==> config.mk <==
export PLATFORM = asap7
export DESIGN_NAME = alu_operand_loader_flat
export DESIGN_NICKNAME = d
export VERILOG_FILES = /design/src/rtl/alu_pkg.sv /design/src/rtl/alu_operand_loader_if.sv /design/src/rtl/alu_flag_gen.sv /design/src/rtl/alu_operand_loader.sv /design/src/flat_wrapper.sv
export SDC_FILE = /design/constraint.sdc
export NUM_CORES = 1
export LEC_CHECK = 0
export ABC_AREA = 1
export BUFFER_PORTS_ARGS = -buffer_cell BUFx2_ASAP7_75t_R
export CORE_MARGIN = 2
export CORE_UTILIZATION = 45
export CORNER = BC
export CTS_BUF_LIST = BUFx4_ASAP7_75t_R
export DETAILED_ROUTE_END_ITERATION = 16
export GPL_TIMING_DRIVEN = 0
export PLACE_DENSITY_LB_ADDON = 0.3
export SETUP_SLACK_MARGIN = 2.0
export SLEW_MARGIN = 10
export SYNTH_ARGS = -nofsm -noshare
export SYNTH_HDL_FRONTEND = slang
export SYNTH_HIERARCHICAL = 1
export SYNTH_MINIMUM_KEEP_SIZE = 0
export SYNTH_SLANG_ARGS = --single-unit
==> constraint.sdc <==
# times in ps, capacitances in fF
create_clock -name clk -period 180 [get_ports clk]
set_input_delay 9 -clock clk [delete_from_list [all_inputs] [get_ports clk]]
set_output_delay 9 -clock clk [all_outputs]
set_load 2 [all_outputs]
==> src/rtl/alu_pkg.sv <==
// Shared definitions for the 8-bit ALU datapath: widths, opcode map,
// status flag bit positions and the operand-loader state encoding.
package alu_pkg;

   localparam int WIDTH   = 8;
   localparam int SEL_W   = 3;
   localparam int NUM_OPS = 6;

   localparam logic [SEL_W-1:0] OP_ADD = 3'd0;
   localparam logic [SEL_W-1:0] OP_SUB = 3'd1;
   localparam logic [SEL_W-1:0] OP_AND = 3'd2;
   localparam logic [SEL_W-1:0] OP_OR  = 3'd3;
   localparam logic [SEL_W-1:0] OP_XOR = 3'd4;
   localparam logic [SEL_W-1:0] OP_NOT = 3'd5;

   localparam int FLAG_Z = 0;
   localparam int FLAG_C = 1;
   localparam int FLAG_N = 2;

   typedef enum logic [2:0] {
      S_A    = 3'd0,
      S_B    = 3'd1,
      S_OP   = 3'd2,
      S_EXEC = 3'd3,
      S_OUT  = 3'd4
   } state_e;

   function automatic logic op_legal(input logic [SEL_W-1:0] op);
      return (32'(op) < NUM_OPS);
   endfunction

endpackage

==> src/rtl/alu_operand_loader_if.sv <==
// Byte-stream input, ALU operand/result hookup and result output of the loader.
// slave is the loader's view; master is the surrounding datapath/source view.
interface alu_operand_loader_if #(
   parameter int WIDTH = 8,
   parameter int SEL_W = 3
);
   logic [WIDTH-1:0] in_data;
   logic             in_valid;
   logic             in_ready;
   logic [WIDTH-1:0] alu_a;
   logic [WIDTH-1:0] alu_b;
   logic [SEL_W-1:0] alu_sel;
   logic [WIDTH-1:0] alu_y;
   logic             alu_cout;
   logic [WIDTH-1:0] out_data;
   logic [2:0]       out_flags;
   logic             out_valid;
   logic             out_ready;
   logic             err;
   logic             busy;

   modport slave (
      input  in_data, in_valid, alu_y, alu_cout, out_ready,
      output in_ready, alu_a, alu_b, alu_sel, out_data, out_flags, out_valid, err, busy
   );

   modport master (
      output in_data, in_valid, alu_y, alu_cout, out_ready,
      input  in_ready, alu_a, alu_b, alu_sel, out_data, out_flags, out_valid, err, busy
   );
endinterface

==> src/rtl/alu_flag_gen.sv <==
// Combinational {N,C,Z} status from an ALU result; shared with the writeback stage.
module alu_flag_gen
   import alu_pkg::*;
#(
   parameter int W = WIDTH
) (
   input  logic [W-1:0] y_i,
   input  logic         cout_i,
   output logic [2:0]   flags_o
);
   always_comb begin
      flags_o         = '0;
      flags_o[FLAG_Z] = (y_i == '0);
      flags_o[FLAG_C] = cout_i;
      flags_o[FLAG_N] = y_i[W-1];
   end
endmodule

==> src/rtl/alu_operand_loader.sv <==
// Sequencer in front of the ALU: loads A, B, opcode from a byte stream,
// gives the ALU one stable execute cycle, then holds the result until taken.
module alu_operand_loader
   import alu_pkg::*;
(
   input  logic                clk,
   input  logic                rst,
   alu_operand_loader_if.slave bus
);
   state_e           state_q;
   logic [WIDTH-1:0] a_q, b_q, out_data_q;
   logic [SEL_W-1:0] sel_q;
   logic [2:0]       flags_q, flags_d;
   logic             out_valid_q, err_q, busy_q, in_ready_q;
   logic             in_xfer, out_xfer;
   logic [SEL_W-1:0] op_in;

   assign in_xfer  = bus.in_valid && in_ready_q;
   assign out_xfer = out_valid_q && bus.out_ready;
   assign op_in    = bus.in_data[SEL_W-1:0];

   alu_flag_gen #(.W(WIDTH)) u_flags (
      .y_i    (bus.alu_y),
      .cout_i (bus.alu_cout),
      .flags_o(flags_d)
   );

   // in_ready is registered and therefore reads 0 for the cycle after reset,
   // so every output is 0 there; it rises on the first S_A cycle.
   always_ff @(posedge clk) begin
      if (rst) begin
         state_q     <= S_A;
         a_q         <= '0;
         b_q         <= '0;
         sel_q       <= '0;
         out_data_q  <= '0;
         flags_q     <= '0;
         out_valid_q <= 1'b0;
         err_q       <= 1'b0;
         busy_q      <= 1'b0;
         in_ready_q  <= 1'b0;
      end else begin
         err_q <= 1'b0;
         case (state_q)
            S_A: begin
               in_ready_q <= 1'b1;
               if (in_xfer) begin
                  a_q     <= bus.in_data;
                  busy_q  <= 1'b1;
                  state_q <= S_B;
               end
            end
            S_B: if (in_xfer) begin
               b_q     <= bus.in_data;
               state_q <= S_OP;
            end
            S_OP: if (in_xfer) begin
               if (op_legal(op_in)) begin
                  sel_q      <= op_in;
                  in_ready_q <= 1'b0;
                  state_q    <= S_EXEC;
               end else begin
                  err_q   <= 1'b1;
                  busy_q  <= 1'b0;
                  state_q <= S_A;
               end
            end
            S_EXEC: begin
               out_data_q  <= bus.alu_y;
               flags_q     <= flags_d;
               out_valid_q <= 1'b1;
               state_q     <= S_OUT;
            end
            S_OUT: if (out_xfer) begin
               out_valid_q <= 1'b0;
               in_ready_q  <= 1'b1;
               busy_q      <= 1'b0;
               state_q     <= S_A;
            end
            default: begin
               out_valid_q <= 1'b0;
               in_ready_q  <= 1'b1;
               busy_q      <= 1'b0;
               state_q     <= S_A;
            end
         endcase
      end
   end

   assign bus.in_ready  = in_ready_q;
   assign bus.alu_a     = a_q;
   assign bus.alu_b     = b_q;
   assign bus.alu_sel   = sel_q;
   assign bus.out_data  = out_data_q;
   assign bus.out_flags = flags_q;
   assign bus.out_valid = out_valid_q;
   assign bus.err       = err_q;
   assign bus.busy      = busy_q;
endmodule

==> src/flat_wrapper.sv <==
// flat-port wrapper written by rule: the top's interface ports become plain ports
module alu_operand_loader_flat import alu_pkg::*;
  (clk, rst, bus_in_data, bus_in_valid, bus_alu_y, bus_alu_cout, bus_out_ready, bus_in_ready, bus_alu_a, bus_alu_b, bus_alu_sel, bus_out_data, bus_out_flags, bus_out_valid, bus_err, bus_busy);
  alu_operand_loader_if bus_i ();
  input  logic clk;
  input  logic rst;
  input wire logic [$bits(bus_i.in_data)-1:0] bus_in_data;
  input wire logic [$bits(bus_i.in_valid)-1:0] bus_in_valid;
  input wire logic [$bits(bus_i.alu_y)-1:0] bus_alu_y;
  input wire logic [$bits(bus_i.alu_cout)-1:0] bus_alu_cout;
  input wire logic [$bits(bus_i.out_ready)-1:0] bus_out_ready;
  output wire logic [$bits(bus_i.in_ready)-1:0] bus_in_ready;
  output wire logic [$bits(bus_i.alu_a)-1:0] bus_alu_a;
  output wire logic [$bits(bus_i.alu_b)-1:0] bus_alu_b;
  output wire logic [$bits(bus_i.alu_sel)-1:0] bus_alu_sel;
  output wire logic [$bits(bus_i.out_data)-1:0] bus_out_data;
  output wire logic [$bits(bus_i.out_flags)-1:0] bus_out_flags;
  output wire logic [$bits(bus_i.out_valid)-1:0] bus_out_valid;
  output wire logic [$bits(bus_i.err)-1:0] bus_err;
  output wire logic [$bits(bus_i.busy)-1:0] bus_busy;
  assign bus_i.in_data = bus_in_data;
  assign bus_i.in_valid = bus_in_valid;
  assign bus_i.alu_y = bus_alu_y;
  assign bus_i.alu_cout = bus_alu_cout;
  assign bus_i.out_ready = bus_out_ready;
  assign bus_in_ready = bus_i.in_ready;
  assign bus_alu_a = bus_i.alu_a;
  assign bus_alu_b = bus_i.alu_b;
  assign bus_alu_sel = bus_i.alu_sel;
  assign bus_out_data = bus_i.out_data;
  assign bus_out_flags = bus_i.out_flags;
  assign bus_out_valid = bus_i.out_valid;
  assign bus_err = bus_i.err;
  assign bus_busy = bus_i.busy;
  alu_operand_loader u_core (.clk(clk), .rst(rst), .bus(bus_i));
endmodule
=== Word level (Yosys, flattened, before mapping) ===
Index checks and enable logic that the tools add are counted.

* Register bits: 37
* Output and inout port bits: 34
* Word-level logic and storage cells: 56

* Magnitude comparators: 1
* Equality and inequality tests: 10
* Muxes and demuxes: 17
* Bitwise logic cells: 4
* Reduce and logical (&&, ||, !) cells: 14

{| class="wikitable"
|+ Operators by type and width
! operator !! count
|-
| 3-bit one-hot mux with 5 select lines || 1
|-
| 3-bit two-way mux || 4
|-
| 2-bit by 1-bit inequality test with 1-bit output, second input constant || 5
|-
| 8-bit zero test || 1
|-
| 1-bit two-way mux || 8
|-
| 4-bit AND reduction || 2
|-
| 3-bit by 2-bit == test with 1-bit output, second input constant || 2
|-
| 1-bit one-hot mux with 3 select lines || 2
|-
| 2-bit AND reduction || 3
|-
| 3-bit OR reduction || 2
|-
| 5-bit AND reduction || 1
|-
| 1-bit inverter || 4
|-
| 1-bit one-hot mux with 4 select lines || 1
|-
| 3-bit by 1-bit == test with 1-bit output, second input constant || 1
|-
| 3-bit == test, second input constant || 1
|-
| 3-bit zero test || 1
|-
| 3-bit less-than comparator, second input constant || 1
|-
| 3-bit AND reduction || 1
|-
| 1-bit logical AND || 2
|-
| 2-bit two-way mux || 1
|-
| 2-bit inequality test, second input constant || 1
|-
| 2-bit OR reduction || 1
|}

=== Longest topological paths before layout ===
Gate-level depths: netlist (run 1).

* Depth in word-level cells: 4
* Mapped depth: 7

=== Cells and area by module ===
Netlist (run 1), hierarchy kept.

{| class="wikitable"
|+ By module, submodules not included
! module !! instances !! cells each !! area an instance (sq um) !! seq. area each (sq um)
|-
| alu_operand_loader || 1 || 195 || 24.728 || 10.789
|-
| alu_flag_gen || 1 || 9 || 1.108 || 0.000
|}

=== Worst setup path before layout (run 1) ===
Ideal clock, no wire load.

* Path type: register -> register
* Start point: register u_core.state_q[2]
* End point: register u_core.b_q[5] (netlist: u_core/bus.alu_b[5])
* Library setup time: 15.1 ps
* Arrival: 154.8 ps
* Data required time: 164.9 ps
* Slack: 10.2 ps
* Cell stages (with the launch flop): 8
* Period minus slack after synthesis: 169.8 ps
* Cell sequence: DFFHQNx1 INVx3 NOR2x2 NAND2x2 NOR2x2 BUFx4f AOI21x1 OA21x2

* Cells in the longest elaborated chain, start to end: 2

{| class="wikitable"
|+ Ends and longest elaborated chain
! what !! RTL line !! text
|-
| start, declared || alu_operand_loader.sv:10 || <nowiki>state_e state_q;</nowiki>
|-
| start signal, assigned || alu_operand_loader.sv:32 || <nowiki>state_q <= S_A;</nowiki>
|-
| start signal, assigned || alu_operand_loader.sv:50 || <nowiki>state_q <= S_B;</nowiki>
|-
| start signal, assigned || alu_operand_loader.sv:55 || <nowiki>state_q <= S_OP;</nowiki>
|-
| 3-bit by 1-bit == test with 1-bit output || alu_operand_loader.sv:44 || <nowiki>case (state_q)</nowiki>
|-
| 2-bit AND reduction (no source line) || -- ||
|-
| end signal, assigned || alu_operand_loader.sv:54 || <nowiki>b_q <= bus.in_data;</nowiki>
|-
| end, declared || alu_operand_loader.sv:11 || <nowiki>logic [WIDTH-1:0] a_q, b_q, out_data_q;</nowiki>
|}

Every way passes these cells.
A chain may end at the register's enable or synchronous reset.

=== Final worst setup path (run 1) ===
* Start point: register u_core.state_q[1]
* End point: register u_core.a_q[6] (netlist: u_core/bus.alu_a[6])

* Cells in the longest elaborated chain, start to end: 2

{| class="wikitable"
|+ Ends and longest elaborated chain
! what !! RTL line !! text
|-
| 3-bit zero test || alu_operand_loader.sv:44 ||
|-
| 2-bit AND reduction (no source line) || -- ||
|-
| end signal, assigned || alu_operand_loader.sv:48 || <nowiki>a_q <= bus.in_data;</nowiki>
|-
| end, declared || alu_operand_loader.sv:11 ||
|}

Every way passes these cells.

==> key figures, run 1 <==
Run status
  • Status: completed

Placement
  • PortBufs: 52
  • RePlAce Congestion: 0.532
  • Placed Cells: 310
  • HPWL after DPL: 413 microns

Detailed routing
  • Vias: about 1900
  • Remaining DRCs: 0
  • M4 wire length: 62 microns
  • Number of DRC markers in iteration 0: 7
  • Router iterations before antenna repair: 4
  • Routed WL per cell: 1.53 microns
  • Post-route ant nets: 0
  • M2 wire length: about 200 microns
  • Vias/cell: 5.45
  • Final WL: approximately 530 microns
  • Routed wl M3: about 240 microns

Critical path
  • R2R cell count: 6
  • Critical Path Source Type: register
  • Worst Path Max Fanout: 10
  • Worst r2r src: u_core/state_q[1]
  • Worst R2R End: u_core/bus.alu_a[6]
  • CP required: approximately 220 ps
  • Flop-to-flop setup slack: about 11 ps
  • Worst Setup EP: u_core/bus.alu_a[6]
  • Setup crit end kind: register
  • CP arrival: 209 ps
  • WS Path Type: register to register
  • CP startpoint: u_core/state_q[1]

Floorplan
  • Die H: about 12 microns
  • Total Die Area: 134 sq um
  • Die width: ~12 microns
  • IO Pins: 55
  • Core area: around 55 sq um
  • Initial Util: between 40% and 50%
  • Row Count: 27

Power
  • Internal power: about 0.66 mW
  • Logic pwr share: 40.6%
  • Leak: 21.5 nW
  • Peak supply drop: about 0.0065 V
  • Final Power: just over 1 mW
  • P_sw: approximately 0.36 mW
  • PD cells: ~30000 nW/um^2
  • Seq pwr share: between 40% and 50%
  • Clk pwr share: roughly a fifth
  • Switch share: approximately a third

CTS
  • CTS Buf Count: 5
  • Clock sink count: 37
  • Clock Path Buffers: 2
  • H-tree depth: 2
  • Clock slew at reported path FFs: ~17 ps
  • CTS tree: built
  • Clock root buffer: BUFx4
  • Clk Latency, worst-skew pair: roughly 41 ps

GRT
  • Vias in the first global route: 1849
  • Global-route wire length before repair: 874 microns
  • GRT Residual Overflow: 0
  • GRT Util Overall: under 10%
  • Largest net degree at the start of global routing: 12

Layout
  • Share of layout cells above drive strength 1: a little under three fifths
  • Antenna Cells: 0
  • Area delta synth->final: 32.3%
  • Finished Layout Cells: approximately 350
  • Fin nets: around 310

Synth
  • Post-synthesis simple-gate area fraction: roughly 18%
  • Main combinational cell family by area after synthesis: compound AO/OA/AOI/OAI gates
  • XOR/XNOR share of the synthesized area: 0%
  • Fraction of the mapped netlist area in adder cells: 0%
  • Top cell type's share of synthesized area: between 40% and 50%
  • Ranking of synthesized cells by area: DFFHQNx1, OA21x2, INVx1, AOI21x1, NAND2x1
  • Most frequent cells after synthesis: INVx1, DFFHQNx1, OA21x2
  • Cell Area, Synth: roughly 26 sq um
  • Synth cell types: 20
  • Syn_area_per_cell: 0.127 sq um
  • Top-count cell post-synth: INVx1
  • Synth warn: 34
  • Yosys reg bits: 37
  • Compound-Gate Fraction of Synth Area: 27.7%
  • Syn nets: 225
  • Primary FF master, synth: DFFHQNx1
  • Register area share after synthesis: around two fifths
  • FFs w/ async S/R, synth: 0%
  • Yosys top cell by area: DFFHQNx1
  • Cells after Synth: a little over 200

STA
  • RSZ-0062 raised after global routing: false
  • Fin crit share: between 90% and 100%
  • Fmax: between 5 and 6 GHz
  • Final Critical Period: approximately 170 ps
  • Slew Viols, Final: 0
  • Final Skew: 1.79 ps
  • Final hold vios: 0
  • Final count of negative-setup-slack endpoints: 0
  • Least-Margin Pin Slew: roughly 51 ps
  • Relative max-transition margin: roughly 84%

Hold path
  • Worst hold-check path type: input pin to register
  • Hold_sp: bus_in_valid

Flow run
  • MaxCap Viol Count: 0
## layout by cell type, fill, tap and decap left out, types with 5 or more instances in the layout
cell,count
INVx1,46
NAND2x2,6
AO21x1,5
BUFx4,6
OA21x2,35
NAND2x1,15
BUFx2,88
NOR2x2,8
DFFHQNx1,36
AOI21x1,16
OA211x2,9
## power groups by stage
stage          logic (mW)  registers [mW]  clock network [mW]
2_1_floorplan       0.326           0.424                   0
3_3_place_gp        0.400           0.426                   0
3_5_place_dp        0.403           0.426                   0
4_1_cts             0.417           0.415               0.193
5_1_grt             0.437           0.416               0.204
6_report            0.415           0.414               0.192
## area by class of cell
class	count	area, sq um
tap	54	1.57
multi-input combinational	107	11.8
timing repair buffer	82	6.01
sequential	37	10.8
fill	307	20.5
inverter	49	2.26
clock buffer	6	0.612
buffer	11	0.991
clock inverter	2	0.131
## critical path, cell delays in order, from the launching register on
cell      delay (ps)
DFFHQNx1          56
NAND2x2           22
NOR2x2            13
NAND2x2           21
BUFx6f            21
NAND2x1            6
OA211x2           25
## sequential cells by signal (all words and copies together), names as in the netlist
name and cells:
u_core/bus.busy 1, u_core/bus.err 1, u_core/bus.out_flags 3, u_core/bus.out_data 8, u_core/bus.alu_b 8, u_core/bus.alu_sel 3
u_core/bus.alu_a 8, u_core/bus.in_ready 1, u_core/bus.out_valid 1, u_core/state_q 3
## cell families (layout without fill, tap and decap cells)
family	count (synthesis)	count (layout)
and+or+nand+nor	40	40
AOI/OAI and AO/OA	67	67
DFF	37	37
buffers and inverters	60	150
## metrics by stage
step | util [%] | instance area, sq um | hold WS (ps) | setup TNS [ps] | worst slack (ps)
6_report | 62.5 | 34.2 | 0.998 | 0 | 11.3
5_1_grt | 62.5 | 34.2 | 0.764 | 0 | 7.20
3_3_place_gp | 57.0 | 31.2 | 30.3 | -4.60 | -2.48
4_1_cts | 62.1 | 34.0 | 0.483 | 0 | 3.17
3_5_place_dp | 57.0 | 31.2 | 31.1 | -4.41 | -2.21
2_1_floorplan | - | 25.8 | 11.8 | 0 | 10.2
## repair_timing
item | 4_1_cts | 5_1_grt
gates resized for setup | 1 | 0
endpoints found under the setup margin | 2 | 2
pin swaps | 0 | 0
hold buffers | 28 | 0
hold endpoints to repair | 32 | 0
setup buffers | 0 | 2
## routing by layer
| layer | up-vias | share of wire [%] | track usage [%] |
|---|---|---|---|
| M1 | 813 | - | - |
| M2 | 955 | 38 | 9.97 |
| M3 | 95 | 45 | 9.44 |
| M4 | 32 | 12 | 3.13 |
| M5 | 0 | 5.1 | 1.91 |
| M6 | 0 | 0 | 0 |
| M7 | - | 0 | 0 |
## worst min path at each step
| stage | endpoint | slack, ps | depth (start not counted) |
|---|---|---|---|
| after detailed placement | u_core/bus.err | 31 | 2 |
| final | u_core/state_q[0] | 1 | 4 |
| after CTS | u_core/state_q[0] | 0.5 | 4 |
| after global routing | u_core/state_q[0] | 0.8 | 4 |
| after global placement | u_core/bus.err | 30 | 2 |
| after floorplan | u_core/bus.err | 12 | 1 |
(Power assumes the default switching activity.)
==> run 2, diff against run 1 <==
==> constraint.sdc (replaced) <==
# times in ps, capacitances in fF
create_clock -name clk -period 180 [get_ports clk]
set_input_delay 27 -clock clk [delete_from_list [all_inputs] [get_ports clk]]
set_output_delay 27 -clock clk [all_outputs]
set_load 2 [all_outputs]
==> key figures, run 2 (same netlist as run 1, synthesis figures left out) <==
Layout
  • Fin nets: approximately 290
  • Sequential cell area: 10.8 sq um
  • Multi-input gate area: between 10 and 15 sq um
  • Area delta synth->final: 24.4%
  • Most common cell after layout, fill and taps aside: BUFx2
  • Filler Cells Inserted: between 300 and 400
  • Share of layout cells above drive strength 1: 51.1%
  • Fin area: 32.1 sq um
  • Most frequent cells in the layout: BUFx2, INVx1, DFFHQNx1
  • Antenna Cells: 0

Critical path
  • CP most frequent cell: NOR2x2
  • WS Path Type: register to register
  • CP required: ~210 ps
  • Worst Path Max Fanout: 10
  • Crit path max-delay family: flip-flops
  • Max stage delay cell, worst path: DFFHQNx2
  • Setup crit end kind: register
  • Critical Path Source Type: register
  • Delay of the slowest critical-path stage: between 50 and 60 ps
  • Worst path bufs/invs: 2
  • Cell chain of the critical path: INVx3 -> NOR2x2 -> NAND2x2 -> NOR2x2 -> BUFx4f -> AOI21x1 -> OA21x2
  • CP arrival: 203 ps

GRT
  • GRT Residual Overflow: 0
  • GRT Util Overall: about 4.7%
  • Vias in the first global route: roughly 1700
  • Largest net degree at the start of global routing: 12
  • Global-route wire length before repair: roughly 830 microns

STA
  • Relative max-transition margin: between 80% and 90%
  • Final count of negative-setup-slack endpoints: 0
  • Slew Viols, Final: 0
  • Final Critical Period: between 150 and 200 ps
  • Final hold vios: 0
  • RSZ-0062 raised after global routing: false
  • Fin crit share: between 90% and 100%
  • Fmax: ~5.9 GHz
  • Final Skew: around 1.8 ps
  • Least-Margin Pin Slew: 50.3 ps

CTS
  • Clk Latency, worst-skew pair: 41 ps
  • Clock Path Buffers: 2
  • CTS Buf Count: 5
  • Post-CTS Hold Buffers: 0
  • Clock sink count: 37
  • CTS tree: built
  • Clock slew at reported path FFs: 17 ps
  • Clock root buffer: BUFx4
  • H-tree depth: 2

Floorplan
  • IO Pins: between 50 and 60
  • Die H: 11.6 microns
  • Row Count: 27
  • Total Die Area: around 130 sq um
  • Initial Util: 47.2%
  • Core area: about 55 sq um
  • Die width: 11.6 microns

Detailed routing
  • Post-route ant nets: 0
  • Routed WL per cell: ~1.6 microns
  • Vias: between 1500 and 2000
  • Remaining DRCs: 0
  • Number of DRC markers in iteration 0: 12
  • Router iterations before antenna repair: 3
  • Final WL: between 500 and 600 microns
  • Vias/cell: between 5 and 6

Run status
  • Status: completed

Power
  • P_sw: 0.356 mW
  • Leak: between 20 and 25 nW
  • Logic pwr share: 39.9%
  • Switch share: about a third
  • Final Power: a little over 1 mW
  • Clk pwr share: a little under a fifth
  • PD cells: around 31000 nW/um^2
  • Internal power: about 0.65 mW
  • Peak supply drop: just under 0.007 V
  • Seq pwr share: 41.1%

Flow run
  • MaxCap Viol Count: 0

Placement
  • Dpl cell area: between 30 and 40 sq um
  • PortBufs: 52
  • RePlAce Congestion: roughly 0.53
  • HPWL after DPL: 413 microns

Hold path
  • Worst hold-check path type: input pin to register
run 2: through the flow:
stage	setup slack [ps]	setup TNS, ps	util, %	instances	hold WS [ps]
finish	11.8	0	58.7	320	3.45
global route	7.20	0	58.7	320	3.76
CTS	3.17	0	58.4	318	3.50
detailed placement	-2.21	-4.41	57.0	310	43.9
global placement	-2.48	-4.60	57.0	310	43.5
floorplan	10.2	0	-	204	29.8
run 2: metal layers:
metal	vias to the layer above	track usage, %	wire (microns)
M5	0	1.58	22
M4	30	3.07	57
M6	0	0	0
M2	893	9.87	201
M3	86	8.77	229
M7	-	0	0
M1	757	-	-
run 2: layout make-up:
class	count	share of cell area (%)
well taps	54	4.90
multi-input cells	107	36.7
clock inverters	2	0.408
plain buffers	11	3.09
inverters	49	7.03
repair buffers	54	12.3
clock buffers	6	1.91
flip-flops and latches	37	33.6
run 2: power groups by stage:
stage                     Clock, mW  Combinational, mW  Sequential [mW]
after global routing          0.204              0.423            0.416
final                         0.192              0.403            0.414
after CTS                     0.193              0.404            0.415
after floorplan                   0              0.326            0.424
after global placement            0              0.400            0.426
after detailed placement          0              0.403            0.426
run 2: worst paths after layout:
check	slack [ps]	endpoint	depth (start not counted)	start
setup / recovery	12	u_core/bus.alu_b[5]	7	u_core/state_q[2]
hold / removal	3	u_core/bus.err	2	bus_in_data[2]
setup reg to reg	12	u_core/bus.alu_b[5]	7	u_core/state_q[2]
hold reg to reg	45	u_core/bus.busy	3	u_core/bus.busy
run 2: what timing repair did:
item | in CTS | in global routing
endpoints found under the setup margin | 2 | 2
setup buffers | 0 | 2
resized for setup | 1 | 0
pin swaps | 0 | 0
==> run 3, diff against run 2 <==
--- a/config.mk
+++ b/config.mk
@@ -10,7 +10,7 @@
 export CORE_MARGIN = 2
 export CORE_UTILIZATION = 45
 export CORNER = BC
-export CTS_BUF_LIST = BUFx4_ASAP7_75t_R
+export CTS_BUF_LIST = BUFx2_ASAP7_75t_R
 export DETAILED_ROUTE_END_ITERATION = 16
 export GPL_TIMING_DRIVEN = 0
 export PLACE_DENSITY_LB_ADDON = 0.3
==> key figures, run 3 (same netlist as run 1, synthesis figures left out) <==
CTS
  • CTS Buf Count: 5
  • H-tree depth: 2
  • Clock slew at reported path FFs: 25 ps
  • Clock root buffer: BUFx2
  • Clock Path Buffers: 2
  • Post-CTS Hold Buffers: 0
  • Clock sink count: 37
  • CTS tree: built
  • Clk Latency, worst-skew pair: 38 ps

Critical path
  • Worst Path Max Fanout: 10
  • Worst path bufs/invs: 2
  • CP most frequent cell: NOR2x2
  • Setup crit end kind: register
  • Delay of the slowest critical-path stage: approximately 49 ps
  • Critical Path Source Type: register
  • Crit path max-delay family: flip-flops
  • Cell chain of the critical path: INVx3 -> NOR2x2 -> NAND2x2 -> NOR2x2 -> BUFx4f -> AOI21x1 -> OA21x2
  • CP arrival: 205 ps
  • CP required: between 200 and 250 ps
  • WS Path Type: register to register
  • Max stage delay cell, worst path: DFFHQNx2

Floorplan
  • Initial Util: 47.2%
  • Core area: ~55 sq um
  • Die width: ~12 microns
  • Row Count: 27
  • Die H: around 12 microns
  • IO Pins: 55
  • Total Die Area: between 100 and 150 sq um

STA
  • Post-Route Setup TNS: 0 ps
  • Relative max-transition margin: a little over four fifths
  • RSZ-0062 raised after global routing: false
  • Fmax: approximately 5.8 GHz
  • Final hold vios: 0
  • Least-Margin Pin Slew: 50.5 ps
  • Slew Viols, Final: 0
  • Fin crit share: 96.3%
  • Final Critical Period: 173 ps
  • Final count of negative-setup-slack endpoints: 0
  • Final Skew: ~2.5 ps

Layout
  • Sequential cell area: 10.8 sq um
  • Multi-input gate area: roughly 12 sq um
  • Finished Layout Cells: approximately 320
  • Antenna Cells: 0
  • Most frequent cells in the layout: BUFx2, INVx1, DFFHQNx1
  • Fin nets: 285
  • Share of layout cells above drive strength 1: between 50% and 60%
  • Area delta synth->final: 23.4%
  • Filler Cells Inserted: 317
  • Most common cell after layout, fill and taps aside: BUFx2

Flow run
  • MaxCap Viol Count: 0

Detailed routing
  • Vias/cell: between 5 and 6
  • Vias: approximately 1800
  • Post-route ant nets: 0
  • Router iterations before antenna repair: 4
  • Routed WL per cell: around 1.6 microns
  • Remaining DRCs: 0
  • Final WL: about 510 microns
  • Number of DRC markers in iteration 0: 23

Placement
  • HPWL after DPL: roughly 410 microns
  • PortBufs: 52
  • RePlAce Congestion: roughly 0.53
  • Placed Cells: between 300 and 400

Run status
  • Status: completed

GRT
  • GRT Residual Overflow: 0
  • GRT Util Overall: between 4 and 5%
  • Vias in the first global route: 1690
  • Global-route wire length before repair: around 820 microns
  • Largest net degree at the start of global routing: 12

Power
  • PD cells: ~30000 nW/um^2
  • Final Power: roughly 0.97 mW
  • Leak: about 20 nW
  • Peak supply drop: 0.00644 V

Hold path
  • Worst hold-check path type: input pin to register
==> run 3: cell count changes in the layout (fill, tap and decap cells not counted), sizes merged <==
| cell | before | now |
|---|---|---|
| BUF | 71 | 70 |
==> run 3: area by class of cell <==
class / count / area share, %
plain buffers: 11 / 3.11
repair buffers: 53 / 12.2
well taps: 54 / 4.94
inverters: 49 / 7.09
multi-input cells: 107 / 37.0
clock buffers: 6 / 1.37
flip-flops and latches: 37 / 33.9
clock inverters: 2 / 0.412
==> run 3: metal layers <==
| layer | GRT usage (%) | part of all wire [%] | vias to the layer above | wire length (microns) |
|---|---|---|---|---|
| M7 | 0 | 0 | - | 0 |
| M6 | 0 | 0 | 0 | 0 |
| M5 | 1.58 | 4.3 | 0 | 22 |
| M4 | 3.10 | 11 | 30 | 55 |
| M3 | 8.63 | 45 | 86 | 227 |
| M2 | 9.84 | 40 | 901 | 202 |
| M1 | - | - | 755 | - |
==> run 3: timing repair <==
item                       4_1_cts  5_1_grt
resized for setup                1        0
setup endpoints to repair        2        0
setup buffers                    1        0
==> run 3: metrics by stage <==
stage	setup WS [ps]	hold slack, ps	util [%]	instance area, sq um
after global placement	-2.48	43.5	57.0	31.2
after floorplan	10.2	29.8	-	25.8
after CTS	7.72	5.06	58.2	31.9
after global routing	2.78	4.80	58.2	31.9
final	6.65	5.73	58.2	31.9
after detailed placement	-2.21	43.9	57.0	31.2
==> run 3: worst paths after layout <==
check	start	to	slack [ps]	depth (start not counted)
worst min register to register	u_core/bus.busy	u_core/bus.busy	46	3
worst max register to register	u_core/state_q[2]	u_core/bus.alu_b[5]	7	7
worst max-delay path	u_core/state_q[2]	u_core/bus.alu_b[5]	7	7
worst min-delay path	bus_in_data[2]	u_core/bus.err	6	2
==> run 3: power breakdown <==
group	total [mW]	switching (mW)	internal (mW)
logic	0.400	0.221	0.179
clock network	0.156	0.107	0.0496
registers	0.413	0.0262	0.386
total	0.969	0.354	0.615
